==> config.mk <==
export PLATFORM = asap7
export DESIGN_NAME = ip_slave_chain_sequencer_flat
export DESIGN_NICKNAME = d
export VERILOG_FILES = /design/src/rtl/ip_slave_chain_sequencer_if.sv /design/src/rtl/ip_slave_chain_sequencer.sv /design/src/flat_wrapper.sv
export SDC_FILE = /design/constraint.sdc
export NUM_CORES = 1
export LEC_CHECK = 0
export ABC_AREA = 0
export ABC_CLOCK_PERIOD_IN_PS = 520
export BUFFER_PORTS_ARGS = -buffer_cell BUFx4_ASAP7_75t_R
export CAP_MARGIN = 15
export CORE_ASPECT_RATIO = 1.2
export CORE_UTILIZATION = 55
export CORNER = BC
export CTS_CLUSTER_SIZE = 30
export DETAILED_ROUTE_END_ITERATION = 12
export PLACE_DENSITY_LB_ADDON = 0.2
export SYNTH_ARGS = -nofsm -noshare
export SYNTH_HDL_FRONTEND = slang
export SYNTH_SLANG_ARGS = --single-unit
==> constraint.sdc <==
# times in ps, capacitances in fF
create_clock -name i_clk -period 520 [get_ports i_clk]
set_input_delay 78 -clock i_clk [delete_from_list [all_inputs] [get_ports i_clk]]
set_output_delay 78 -clock i_clk [all_outputs]
set_load 5 [all_outputs]
==> src/rtl/ip_slave_chain_sequencer_if.sv <==
// Port bundle for ip_slave_chain_sequencer: step-table programming, chain
// control, slave start/interrupt lines and the master-facing status.
// The master modport drives the sequencer; the slave modport is the sequencer.
interface ip_slave_chain_sequencer_if #(
  parameter int NUM_SLAVES = 11,
  parameter int SEL_WIDTH  = 4,
  parameter int MAX_STEPS  = 8,
  parameter int STEP_AW    = 3,
  parameter int TO_WIDTH   = 16
);
  logic                  i_prog_we;
  logic [STEP_AW-1:0]    i_prog_addr;
  logic [SEL_WIDTH-1:0]  i_prog_sel;
  logic [STEP_AW-1:0]    i_last;
  logic [TO_WIDTH-1:0]   i_timeout;
  logic                  i_go;
  logic                  i_abort;
  logic                  i_int_ack;
  logic [NUM_SLAVES-1:0] i_int_slv;
  logic [NUM_SLAVES-1:0] o_start_slv;
  logic                  o_busy;
  logic [STEP_AW-1:0]    o_step;
  logic                  o_int_req;
  logic [1:0]            o_status;

  modport master (
    output i_prog_we, i_prog_addr, i_prog_sel, i_last, i_timeout,
    output i_go, i_abort, i_int_ack, i_int_slv,
    input  o_start_slv, o_busy, o_step, o_int_req, o_status
  );

  modport slave (
    input  i_prog_we, i_prog_addr, i_prog_sel, i_last, i_timeout,
    input  i_go, i_abort, i_int_ack, i_int_slv,
    output o_start_slv, o_busy, o_step, o_int_req, o_status
  );
endinterface

==> src/rtl/ip_slave_chain_sequencer.sv <==
// ip_slave_chain_sequencer: walks a programmed table of slave indices,
// pulsing each slave's start line and waiting for that slave's interrupt
// rising edge before moving on; raises one interrupt to the master at the end.
// Optional feature macro: SEQ_TIMEOUT_EN adds a per-step watchdog that ends
// the chain with status 10 when a slave stays silent too long.
module ip_slave_chain_sequencer #(
  parameter int NUM_SLAVES = 11,
  parameter int SEL_WIDTH  = 4,
  parameter int MAX_STEPS  = 8,
  parameter int STEP_AW    = 3,
  parameter int TO_WIDTH   = 16
) (
  input  logic                        i_clk,
  input  logic                        i_rst,
  ip_slave_chain_sequencer_if.slave   bus
);

  localparam logic [1:0] ST_NONE    = 2'b00;
  localparam logic [1:0] ST_DONE    = 2'b01;
  localparam logic [1:0] ST_TIMEOUT = 2'b10;
  localparam logic [1:0] ST_ABORT   = 2'b11;

  typedef enum logic [1:0] {S_IDLE, S_LAUNCH, S_WAIT, S_END} state_t;

  state_t                state_reg, state_next;
  logic [STEP_AW-1:0]    step_reg, step_next;
  logic [STEP_AW-1:0]    last_reg, last_next;
  logic [1:0]            status_reg, status_next;
  logic [NUM_SLAVES-1:0] int_prev_reg;

  // Small table read combinationally: the step index moves in the same
  // cycle the next LAUNCH needs its entry, and a write in IDLE must be
  // visible to a go issued right after it.
  logic [SEL_WIDTH-1:0]  step_tbl [MAX_STEPS];
  logic [SEL_WIDTH-1:0]  cur_sel;
  logic [NUM_SLAVES-1:0] sel_onehot;
  logic [NUM_SLAVES-1:0] int_rise;
  logic                  sel_valid;
  logic                  sel_edge;
  logic                  tbl_we;
  logic                  launch_fire;
  logic                  timeout_hit;

  assign cur_sel = step_tbl[step_reg];

  // Decode the current slave index and find fresh rising edges per line.
  generate
    for (genvar gi = 0; gi < NUM_SLAVES; gi++) begin : g_slv
      assign sel_onehot[gi] = (cur_sel == SEL_WIDTH'(gi));
      assign int_rise[gi]   = bus.i_int_slv[gi] & ~int_prev_reg[gi];
    end
  endgenerate

  // Indices beyond the last slave decode to all-zero, which flags them invalid.
  assign sel_valid = |sel_onehot;
  assign sel_edge  = |(int_rise & sel_onehot);

  assign tbl_we = bus.i_prog_we && (state_reg == S_IDLE || state_reg == S_END);

  // Step table storage; cleared on reset, frozen while a chain runs.
  always_ff @(posedge i_clk) begin
    if (i_rst) begin
      for (int i = 0; i < MAX_STEPS; i++) step_tbl[i] <= '0;
    end else if (tbl_we) begin
      step_tbl[bus.i_prog_addr] <= bus.i_prog_sel;
    end
  end

`ifdef SEQ_TIMEOUT_EN
  logic [TO_WIDTH-1:0] limit_reg, limit_next;
  logic [TO_WIDTH-1:0] timer_reg, timer_next;

  // Watchdog: limit latched on go, reloaded per LAUNCH, counted down in WAIT.
  always_comb begin
    limit_next  = limit_reg;
    timer_next  = timer_reg;
    timeout_hit = 1'b0;
    if (state_reg == S_IDLE && bus.i_go) begin
      limit_next = bus.i_timeout;
    end
    if (state_reg == S_LAUNCH) begin
      timer_next = limit_reg;
    end else if (state_reg == S_WAIT && limit_reg != '0) begin
      timer_next  = timer_reg - TO_WIDTH'(1);
      timeout_hit = (timer_reg == TO_WIDTH'(1));
    end
  end

  // Watchdog registers.
  always_ff @(posedge i_clk) begin
    if (i_rst) begin
      limit_reg <= '0;
      timer_reg <= '0;
    end else begin
      limit_reg <= limit_next;
      timer_reg <= timer_next;
    end
  end
`else
  logic unused_timeout;
  assign unused_timeout = ^bus.i_timeout;
  assign timeout_hit    = 1'b0;
`endif

  // Next-state logic; abort outranks an edge, an edge outranks a timeout.
  always_comb begin
    state_next  = state_reg;
    step_next   = step_reg;
    last_next   = last_reg;
    status_next = status_reg;
    launch_fire = 1'b0;
    case (state_reg)
      S_IDLE: begin
        if (bus.i_go) begin
          state_next  = S_LAUNCH;
          step_next   = '0;
          last_next   = bus.i_last;
          status_next = ST_NONE;
        end
      end
      S_LAUNCH: begin
        if (bus.i_abort || !sel_valid) begin
          state_next  = S_END;
          status_next = ST_ABORT;
        end else begin
          launch_fire = 1'b1;
          state_next  = S_WAIT;
        end
      end
      S_WAIT: begin
        if (bus.i_abort) begin
          state_next  = S_END;
          status_next = ST_ABORT;
        end else if (sel_edge) begin
          if (step_reg == last_reg) begin
            state_next  = S_END;
            status_next = ST_DONE;
          end else begin
            step_next  = step_reg + STEP_AW'(1);
            state_next = S_LAUNCH;
          end
        end else if (timeout_hit) begin
          state_next  = S_END;
          status_next = ST_TIMEOUT;
        end
      end
      S_END: begin
        if (bus.i_int_ack) state_next = S_IDLE;
      end
      default: state_next = S_IDLE;
    endcase
  end

  // Control registers plus interrupt-line history for edge detection.
  always_ff @(posedge i_clk) begin
    if (i_rst) begin
      state_reg    <= S_IDLE;
      step_reg     <= '0;
      last_reg     <= '0;
      status_reg   <= ST_NONE;
      int_prev_reg <= '0;
    end else begin
      state_reg    <= state_next;
      step_reg     <= step_next;
      last_reg     <= last_next;
      status_reg   <= status_next;
      int_prev_reg <= bus.i_int_slv;
    end
  end

  assign bus.o_start_slv = launch_fire ? sel_onehot : '0;
  assign bus.o_busy      = (state_reg == S_LAUNCH) || (state_reg == S_WAIT);
  assign bus.o_step      = step_reg;
  assign bus.o_int_req   = (state_reg == S_END);
  assign bus.o_status    = status_reg;

endmodule

==> src/flat_wrapper.sv <==
// flat-port wrapper written by rule: the top's interface ports become plain ports
module ip_slave_chain_sequencer_flat 
#(
  parameter int NUM_SLAVES = 11,
  parameter int SEL_WIDTH  = 4,
  parameter int MAX_STEPS  = 8,
  parameter int STEP_AW    = 3,
  parameter int TO_WIDTH   = 16
)
  (i_clk, i_rst, bus_i_prog_we, bus_i_prog_addr, bus_i_prog_sel, bus_i_last, bus_i_timeout, bus_i_go, bus_i_abort, bus_i_int_ack, bus_i_int_slv, bus_o_start_slv, bus_o_busy, bus_o_step, bus_o_int_req, bus_o_status);
  ip_slave_chain_sequencer_if #(.NUM_SLAVES(NUM_SLAVES), .SEL_WIDTH(SEL_WIDTH), .MAX_STEPS(MAX_STEPS), .STEP_AW(STEP_AW), .TO_WIDTH(TO_WIDTH)) bus_i ();
  input  logic i_clk;
  input  logic i_rst;
  input wire logic [$bits(bus_i.i_prog_we)-1:0] bus_i_prog_we;
  input wire logic [$bits(bus_i.i_prog_addr)-1:0] bus_i_prog_addr;
  input wire logic [$bits(bus_i.i_prog_sel)-1:0] bus_i_prog_sel;
  input wire logic [$bits(bus_i.i_last)-1:0] bus_i_last;
  input wire logic [$bits(bus_i.i_timeout)-1:0] bus_i_timeout;
  input wire logic [$bits(bus_i.i_go)-1:0] bus_i_go;
  input wire logic [$bits(bus_i.i_abort)-1:0] bus_i_abort;
  input wire logic [$bits(bus_i.i_int_ack)-1:0] bus_i_int_ack;
  input wire logic [$bits(bus_i.i_int_slv)-1:0] bus_i_int_slv;
  output wire logic [$bits(bus_i.o_start_slv)-1:0] bus_o_start_slv;
  output wire logic [$bits(bus_i.o_busy)-1:0] bus_o_busy;
  output wire logic [$bits(bus_i.o_step)-1:0] bus_o_step;
  output wire logic [$bits(bus_i.o_int_req)-1:0] bus_o_int_req;
  output wire logic [$bits(bus_i.o_status)-1:0] bus_o_status;
  assign bus_i.i_prog_we = bus_i_prog_we;
  assign bus_i.i_prog_addr = bus_i_prog_addr;
  assign bus_i.i_prog_sel = bus_i_prog_sel;
  assign bus_i.i_last = bus_i_last;
  assign bus_i.i_timeout = bus_i_timeout;
  assign bus_i.i_go = bus_i_go;
  assign bus_i.i_abort = bus_i_abort;
  assign bus_i.i_int_ack = bus_i_int_ack;
  assign bus_i.i_int_slv = bus_i_int_slv;
  assign bus_o_start_slv = bus_i.o_start_slv;
  assign bus_o_busy = bus_i.o_busy;
  assign bus_o_step = bus_i.o_step;
  assign bus_o_int_req = bus_i.o_int_req;
  assign bus_o_status = bus_i.o_status;
  ip_slave_chain_sequencer #(.NUM_SLAVES(NUM_SLAVES), .SEL_WIDTH(SEL_WIDTH), .MAX_STEPS(MAX_STEPS), .STEP_AW(STEP_AW), .TO_WIDTH(TO_WIDTH)) u_core (.i_clk(i_clk), .i_rst(i_rst), .bus(bus_i));
endmodule
==> flow_metrics.env, run 1 <==
export IMPL_chipHeight_um=11.84
export IMPL_ys_seq_elements=56
export IMPL_finalCriticalPeriod_ps=431.4
export IMPL_crit_chain="BUFx3, NAND2x1, OA211x2, OR3x2, NAND2x1, OA21x2, AND3x1, BUFx4"
export IMPL_synthFlopType="DFFHQNx1"
export IMPL_hold_viol_final=0
export IMPL_worst_r2r_endpoint="u_core.bus.o_step[1]$_SDFFE_PP0P_"
export IMPL_synth_top_area_frac=0.3681
export IMPL_startpoint_type="flip-flop"
export IMPL_fin_cells=470
export IMPL_cts_root_buf="BUFx2"
export IMPL_yosys_cell_types_count=31
export IMPL_cts_made_buffers=5
export IMPL_max_stage_delay_ps=110
export IMPL_syn_area_um2=44.37
export IMPL_status="finished, final reports clean"
export IMPL_cpMostUsedCell="NAND2x1"
export IMPL_drc_errors=0
export IMPL_power_density_mw_per_mm2=7341
export IMPL_finalCritPeriodShare=0.8296
export IMPL_hold_class="flip-flop to flip-flop"
export IMPL_grt_max_degree=38
export IMPL_async_flop_share=0
export IMPL_p_seq_frac=0.495
export IMPL_cts_sinks=56
export IMPL_htreeDepth=2
export IMPL_first_global_vias=3016
export IMPL_viasPerCell=6.698
export IMPL_cp_end_kind="output pin"
export IMPL_synth_seq_area_share=0.3681
export IMPL_syn_nets=407
export IMPL_num_rows=36
export IMPL_finalWirelength_um=797
export IMPL_via_count=3148
export IMPL_synth_yosys_warnings=1
export IMPL_leakage_nw=33.91
export IMPL_initial_core_util=0.5598
export IMPL_grt_ovfl_total=0
export IMPL_critPathKind="flip-flop to output pin"
export IMPL_yosys_area_top_type="DFFHQNx1"
export IMPL_dpl_cell_area_um2=49.30
export IMPL_cts_tree="built"
export IMPL_combPwrFrac=0.239
export IMPL_wl_per_cell_um=1.696
export IMPL_clock_latency_ps=44
export IMPL_grt_pass1_wl_um=1316
export IMPL_design_core_area_um2=79.26
export IMPL_peakVddDrop_mv=2.275
export IMPL_placed_cells=462
export IMPL_die_w_um=10.20
export IMPL_grt_util_all_layers=0.08467
export IMPL_setup_violations=0
export IMPL_rsz0062_at_grt="false"
export IMPL_netlist_top_cells_count="DFFHQNx1 (56), INVx1 (54), OR3x1 (30)"
export IMPL_crit_path_max_fanout=29
export IMPL_synthCells=364
export IMPL_drt_first_pass_iters=4
export IMPL_fin_skew_ps=4.311
export IMPL_die_area_um2=120.7
export IMPL_rr_worst_depth=10
export IMPL_design_area_um2=50.29
export IMPL_diodes=0
export IMPL_p_int_mw=0.2648
export IMPL_place_congestion=0.5895
export IMPL_ios=61
export IMPL_cp_arrival_ps=353
export IMPL_p_clk_frac=0.265
export IMPL_cts_setup_buffers=0
export IMPL_dp_hpwl_um=611.9
export IMPL_syn_avg_cell_area_um2=0.1219
export IMPL_reg2reg_setup_slack_ps=146
export IMPL_crit_path_end="bus_o_start_slv[1]"
export IMPL_drv_cap=0
export IMPL_cts_resized=0
export IMPL_port_buffer_count=44
export IMPL_cpMaxStageDelayCell="DFFHQNx1"
export IMPL_drt_iter0_drc=56
export IMPL_p_switching_mw=0.1043
export IMPL_swShare=0.2825
export IMPL_fin_tns_setup_ps=0
export IMPL_ant_nets=0
export IMPL_maxSlewHeadroom=0.4808
export IMPL_netlist_top_cells_area="DFFHQNx1 (37%), OA211x2 (7.1%), OR3x1 (5.9%), INVx1 (5.3%), OA21x2 (5.3%)"
export IMPL_syn2layout_area_growth_pct=13.34
export IMPL_clockBufferDepth=2
export IMPL_final_max_slew_viol_count=0
export IMPL_postCtsHoldBufs=0
export IMPL_clk_pin_slew_ps=36
export IMPL_synth_most_common_cell="DFFHQNx1"
export IMPL_finalNetCount=440
export IMPL_largest_reg_flops=32
export IMPL_drive_gt1_frac=0.3367
export IMPL_worst_slew_pin_transition_ps=166.2
export IMPL_crit_required_ps=442
export IMPL_max_freq_ghz=2.318
## through the flow
stage	util	power, mW	worst slack [ps]	hold slack, ps
final	0.6345	0.3691	88.59	48.63
after global routing	0.6345	0.3785	74.54	46.06
after global placement	0.6220	0.2765	142.4	47.35
after detailed placement	0.6220	0.2774	141.9	47.72
after floorplan	-	0.2592	199.0	46.54
after CTS	0.6345	0.3703	87.31	48.52
## logic make-up after synthesis
kind of cell / share of synthesized area
AO/OA/AOI/OAI: 0.2583
XOR/XNOR: 0.01084
buffers and inverters: 0.09267
flip-flops: 0.3681
AND/OR/NAND/NOR: 0.2701
## final cells by class
cell class / count / area [µm²]
clock buffers: 8 / 0.9914
flip-flops and latches: 56 / 16.33
fillers: 467 / 28.97
well taps: 72 / 2.100
multi-input cells: 235 / 23.93
repair buffers: 45 / 4.578
inverters: 54 / 2.362
## cell usage in the layout, fill, tap and decap left out, types with 4 or more instances in the layout
| master | n |
|---|---|
| AND2x2 | 23 |
| AND3x1 | 20 |
| OR3x1 | 30 |
| AND4x1 | 6 |
| AO21x1 | 24 |
| BUFx2 | 6 |
| NOR3x1 | 4 |
| DFFHQNx1 | 56 |
| AND5x1 | 6 |
| OAI21x1 | 13 |
| INVx1 | 54 |
| NOR2x1 | 7 |
| AOI21x1 | 4 |
| NAND2x1 | 26 |
| OA21x2 | 23 |
| BUFx4 | 44 |
| OA211x2 | 27 |
## power by group through the flow
| stage | Clock [mW] | Sequential, mW | Combinational, mW |
|---|---|---|---|
| final | 0.0980 | 0.183 | 0.0883 |
| after global routing | 0.103 | 0.184 | 0.0921 |
| after CTS | 0.0989 | 0.183 | 0.0886 |
| after detailed placement | 0 | 0.189 | 0.0884 |
| after global placement | 0 | 0.189 | 0.0876 |
| after floorplan | 0 | 0.185 | 0.0741 |
## how the worst min path moves through the flow
stage,start,end,slack [ps],cells after the start
4_1_cts,bus_i_int_slv[7],u_core.int_prev_reg[7]$_SDFF_PP0_,49,2
3_5_place_dp,u_core.step_tbl[2][3]$_SDFFCE_PN0P_,u_core.step_tbl[2][3]$_SDFFCE_PN0P_,48,2
2_1_floorplan,u_core.step_tbl[0][0]$_SDFFCE_PN0P_,u_core.step_tbl[0][0]$_SDFFCE_PN0P_,47,2
3_3_place_gp,u_core.step_tbl[2][0]$_SDFFCE_PN0P_,u_core.step_tbl[2][0]$_SDFFCE_PN0P_,47,2
5_1_grt,bus_i_int_slv[3],u_core.int_prev_reg[3]$_SDFF_PP0_,46,2
6_report,u_core.step_tbl[2][3]$_SDFFCE_PN0P_,u_core.step_tbl[2][3]$_SDFFCE_PN0P_,49,2
## critical path, delay by kind of cell (launching register included)
kind | cells | cell delay [ps]
flops | 1 | 110
simple gates | 4 | 76
compound gates | 2 | 59
buf+inv | 2 | 58
## metal layers
metal | routed length [µm] | GRT usage
M7 | 0 | 0
M6 | 0 | 0
M5 | 21 | 0.02335
M4 | 68 | 0.02529
M3 | 403 | 0.1837
M2 | 303 | 0.1779
Note: power is estimated with default switching activity, not from simulation.
==> run 2: changes to the inputs <==
ABC_CLOCK_PERIOD_IN_PS = 366   (was 520)
CORE_UTILIZATION = 51   (was 55)
clock period = 366 ps   (was 520 ps; I/O delays follow)
==> flow_metrics.env, run 2 (same netlist as run 1, synthesis figures left out) <==
export IMPL_cts_root_buf="BUFx2"
export IMPL_finalPower_mw=0.5386
export IMPL_finalCriticalPeriod_ps=350.9
export IMPL_cp_end_kind="output pin"
export IMPL_largest_reg_flops=32
export IMPL_design_core_area_um2=84.70
export IMPL_cp_arrival_ps=296
export IMPL_dp_hpwl_um=604.5
export IMPL_cts_tree="built"
export IMPL_grt_max_degree=38
export IMPL_power_density_mw_per_mm2=10590
export IMPL_htreeDepth=2
export IMPL_finalWirelength_um=795
export IMPL_drt_first_pass_iters=3
export IMPL_ios=61
export IMPL_num_rows=37
export IMPL_hold_viol_final=0
export IMPL_die_area_um2=128.5
export IMPL_cts_made_buffers=5
export IMPL_setup_violations=0
export IMPL_cts_sinks=56
export IMPL_mostFrequentLayoutCells="DFFHQNx1 (56), INVx1 (54), BUFx4 (44), OR3x1 (28), OA211x2 (27)"
export IMPL_leakage_nw=34.77
export IMPL_first_global_vias=2956
export IMPL_place_congestion=0.5779
export IMPL_startpoint_type="flip-flop"
export IMPL_via_count=3120
export IMPL_wl_per_cell_um=1.674
export IMPL_chipHeight_um=12.22
export IMPL_rr_worst_depth=10
export IMPL_clk_pin_slew_ps=39
export IMPL_peakVddDrop_mv=2.934
export IMPL_crit_path_end="bus_o_start_slv[0]"
export IMPL_clockBufferDepth=2
export IMPL_worst_slew_pin_transition_ps=86.86
export IMPL_ant_nets=0
export IMPL_layout_commonest_cell="DFFHQNx1"
export IMPL_drc_errors=0
export IMPL_fin_tns_setup_ps=0
export IMPL_viasPerCell=6.568
export IMPL_critPathKind="flip-flop to output pin"
export IMPL_die_w_um=10.51
export IMPL_finalCritPeriodShare=0.9587
export IMPL_max_freq_ghz=2.850
export IMPL_grt_pass1_wl_um=1315
export IMPL_clock_latency_ps=46
export IMPL_hold_class="input pin to flip-flop"
export IMPL_fin_skew_ps=5.765
export IMPL_status="finished, final reports clean"
export IMPL_drive_gt1_frac=0.3466
export IMPL_port_buffer_count=44
export IMPL_diodes=0
export IMPL_initial_core_util=0.5238
export IMPL_whs_ps=24.69
export IMPL_grt_ovfl_total=0
export IMPL_rsz0062_at_grt="false"
export IMPL_reg2reg_setup_slack_ps=59
export IMPL_crit_required_ps=311
export IMPL_grt_util_all_layers=0.07834
export IMPL_drt_iter0_drc=63
export IMPL_finalNetCount=443
export IMPL_drv_cap=0
export IMPL_worst_r2r_endpoint="u_core.bus.o_step[1]$_SDFFE_PP0P_"
export IMPL_crit_path_max_fanout=36
export IMPL_maxSlewHeadroom=0.7286
export IMPL_syn2layout_area_growth_pct=14.66
export IMPL_final_max_slew_viol_count=0
run 2: layer usage:
metal | GRT usage | wire (µm) | vias up
M7 | 0 | 0 | -
M6 | 0 | 0 | 0
M3 | 0.1589 | 389 | 118
M2 | 0.1757 | 329 | 1652
M1 | - | - | 1330
M5 | 0.02242 | 20 | 0
M4 | 0.02428 | 56 | 20
run 2: stage by stage:
| stage | std cells | instance area, µm² | worst slack (ps) | utilization |
|---|---|---|---|---|
| 2_1_floorplan | 364 | 44.37 | 68.14 | - |
| 3_3_place_gp | 466 | 49.59 | 58.06 | 0.5855 |
| 3_5_place_dp | 466 | 49.59 | 56.56 | 0.5855 |
| 4_1_cts | 474 | 50.69 | 5.345 | 0.5986 |
| 5_1_grt | 475 | 50.87 | 1.951 | 0.6006 |
| 6_report | 475 | 50.87 | 15.10 | 0.6006 |
run 2: cell type report:
cell class                 count  area (µm²)
inverter                      54       2.362
fill                         492       33.83
tap                           74       2.158
sequential                    56       16.33
multi-input combinational    235       23.95
timing repair buffer          48       4.957
clock inverter                 1     0.07290
clock buffer                   7       1.035
run 2: worst max-delay path: stages (launching register included):
cell and delay [ps]:
DFFHQNx1 44, BUFx10 25, NAND2x1 8, OA211x2 31, OR3x2 33, AND4x1 23, NOR3x1 12, OA21x2 26
AND3x1 21, BUFx4 21
run 2: how the worst min path moves through the flow:
stage / start / slack, ps / to / depth (start not counted)
floorplan: u_core.step_tbl[0][0]$_SDFFCE_PN0P_ / 47 / u_core.step_tbl[0][0]$_SDFFCE_PN0P_ / 2
global placement: u_core.step_tbl[2][0]$_SDFFCE_PN0P_ / 47 / u_core.step_tbl[2][0]$_SDFFCE_PN0P_ / 2
detailed placement: u_core.step_tbl[2][2]$_SDFFCE_PN0P_ / 48 / u_core.step_tbl[2][2]$_SDFFCE_PN0P_ / 2
CTS: bus_i_int_slv[7] / 24 / u_core.int_prev_reg[7]$_SDFF_PP0_ / 2
global route: bus_i_int_slv[7] / 22 / u_core.int_prev_reg[7]$_SDFF_PP0_ / 2
finish: bus_i_int_slv[7] / 25 / u_core.int_prev_reg[7]$_SDFF_PP0_ / 2
run 2: report_power, final:
part           internal (mW)  switching, mW  total (mW)
clock                 0.0759         0.0765       0.152
sequential             0.248         0.0107       0.259
combinational         0.0636         0.0637       0.127
run 2: what timing repair did:
action,in CTS,in global routing
gates resized for setup,0,3
setup buffers,0,1
hold buffers,0,0
setup endpoints to repair,0,9
==> run 3: changes to the inputs <==
CORE_UTILIZATION = 40   (was 51)
==> flow_metrics.env, run 3 (same netlist as run 1, synthesis figures left out) <==
export IMPL_dpl_cell_area_um2=49.88
export IMPL_via_count=3152
export IMPL_clk_pin_slew_ps=23
export IMPL_post_place_ws_ps=55.47
export IMPL_grt_ovfl_total=0
export IMPL_status="finished, final reports clean"
export IMPL_place_congestion=0.5226
export IMPL_cp_arrival_ps=298
export IMPL_wl_per_cell_um=1.718
export IMPL_m2Wirelength_um=347
export IMPL_drv_cap=0
export IMPL_rsz0062_at_grt="false"
export IMPL_rr_worst_depth=10
export IMPL_htreeDepth=2
export IMPL_maxSlewHeadroom=0.7738
export IMPL_clock_latency_ps=45
export IMPL_finalNetCount=443
export IMPL_grt_util_all_layers=0.06715
export IMPL_worst_slew_pin_transition_ps=72.37
export IMPL_min_from="bus_i_int_slv[7]"
export IMPL_drt_iter0_drc=107
export IMPL_num_rows=42
export IMPL_cts_made_buffers=5
export IMPL_clockBufferDepth=2
export IMPL_port_buffer_count=44
export IMPL_drive_gt1_frac=0.3441
export IMPL_crit_required_ps=311
export IMPL_setup_violations=0
export IMPL_critPathKind="flip-flop to output pin"
export IMPL_cts_sinks=56
export IMPL_ios=61
export IMPL_final_util=0.4687
export IMPL_design_area_um2=50.80
export IMPL_finalCriticalPeriod_ps=353.1
export IMPL_startpoint_type="flip-flop"
export IMPL_grt_pass1_wl_um=1373
export IMPL_drc_errors=0
export IMPL_grt_max_degree=38
export IMPL_wl_m3_um=411
export IMPL_cts_tree="built"
export IMPL_syn2layout_area_growth_pct=14.49
export IMPL_hold_class="input pin to flip-flop"
export IMPL_min_to="u_core.int_prev_reg[7]$_SDFF_PP0_"
export IMPL_design_core_area_um2=108.4
export IMPL_diodes=0
export IMPL_cts_root_buf="BUFx4"
export IMPL_die_w_um=11.61
export IMPL_power_density_mw_per_mm2=10010
export IMPL_initial_core_util=0.4093
export IMPL_layout_commonest_cell="DFFHQNx1"
export IMPL_fin_skew_ps=3.348
export IMPL_routed_wl_m4_um=50
export IMPL_finalCritPeriodShare=0.9646
export IMPL_ant_nets=0
export IMPL_hold_viol_final=0
export IMPL_finalWirelength_um=833
export IMPL_largest_reg_flops=32
export IMPL_first_global_vias=2998
export IMPL_crit_path_max_fanout=36
export IMPL_mostFrequentLayoutCells="DFFHQNx1 (56), INVx1 (54), BUFx4 (49), OR3x1 (29), OA211x2 (27)"
export IMPL_fin_tns_setup_ps=0
export IMPL_max_freq_ghz=2.832
export IMPL_viasPerCell=6.499
export IMPL_peakVddDrop_mv=3.694
export IMPL_finalWorstSetupSlack_ps=12.95
export IMPL_hold_path_cell_count=2
export IMPL_reg2reg_setup_slack_ps=59
export IMPL_dp_hpwl_um=630.8
export IMPL_leakage_nw=34.22
export IMPL_drt_first_pass_iters=4
export IMPL_chipHeight_um=13.54
export IMPL_final_max_slew_viol_count=0
export IMPL_cp_end_kind="output pin"
export IMPL_die_area_um2=157.2
run 3: cell types whose count changed in the layout (fill, tap and decap cells not counted):
| cell | previous run | this run |
|---|---|---|
| BUFx4f | 0 | 2 |
| BUFx24 | 1 | 0 |
| BUFx12 | 1 | 0 |
| OR3x2 | 5 | 4 |
| BUFx6f | 0 | 1 |
| BUFx10 | 1 | 0 |
| BUFx2 | 5 | 0 |
| BUFx4 | 44 | 49 |
| OR3x1 | 28 | 29 |
run 3: through the flow:
step / std cells / total power, mW / hold WS (ps)
floorplan: 364 / 0.3682 / 46.54
global placement: 476 / 0.3938 / 47.51
detailed placement: 476 / 0.3947 / 47.66
CTS: 484 / 0.5107 / 25.57
global route: 485 / 0.5246 / 23.68
finish: 485 / 0.5085 / 26.12
run 3: layout make-up:
type                            count  area (µm²)
Timing Repair Buffer               48       4.899
Clock buffer                        7      0.7436
Tap cell                           84       2.449
Inverter                           54       2.362
Sequential cell                    56       16.33
Multi-Input combinational cell    235       23.94
Fill cell                         591       57.59
Clock inverter                      1     0.07290
run 3: worst max-delay path, cell delays in order (launching register included):
cell and delay, ps:
DFFHQNx1 42, BUFx6f 24, NAND2x1 8, OA211x2 31, OR3x1 35, AND4x1 24
NOR3x1 11, OA21x2 26, AND3x1 21, BUFx4 21
run 3: worst max-delay path by stage:
stage / to / slack [ps] / cells past startpoint
CTS: bus_o_start_slv[0] / 7 / 9
global route: bus_o_start_slv[0] / 3 / 9
detailed placement: u_core.bus.o_status[1]$_SDFFE_PP0P_ / 55 / 10
global placement: flip-flop / 56 / 10
floorplan: bus_o_start_slv[0] / 68 / 10
finish: bus_o_start_slv[0] / 13 / 9
run 3: power by group:
group | internal [mW] | switching, mW | leakage, nW
Clock | 0.0478 | 0.0751 | 0.603
Sequential | 0.248 | 0.0105 | 9.14
Combinational | 0.0634 | 0.0640 | 24.5
run 3: metal layers:
layer  share of wire  GRT usage
M7                 0          0
M6                 0          0
M5             0.028    0.02066
M4             0.060    0.01988
M3              0.49     0.1374
M2              0.42     0.1487
run 3: timing repair:
action / 4_1_cts / 5_1_grt
endpoints found under the setup margin: 0 / 9
hold buffers: 0 / 0
gates resized for setup: 0 / 1
hold endpoints to repair: 0 / 0
setup buffers: 0 / 1
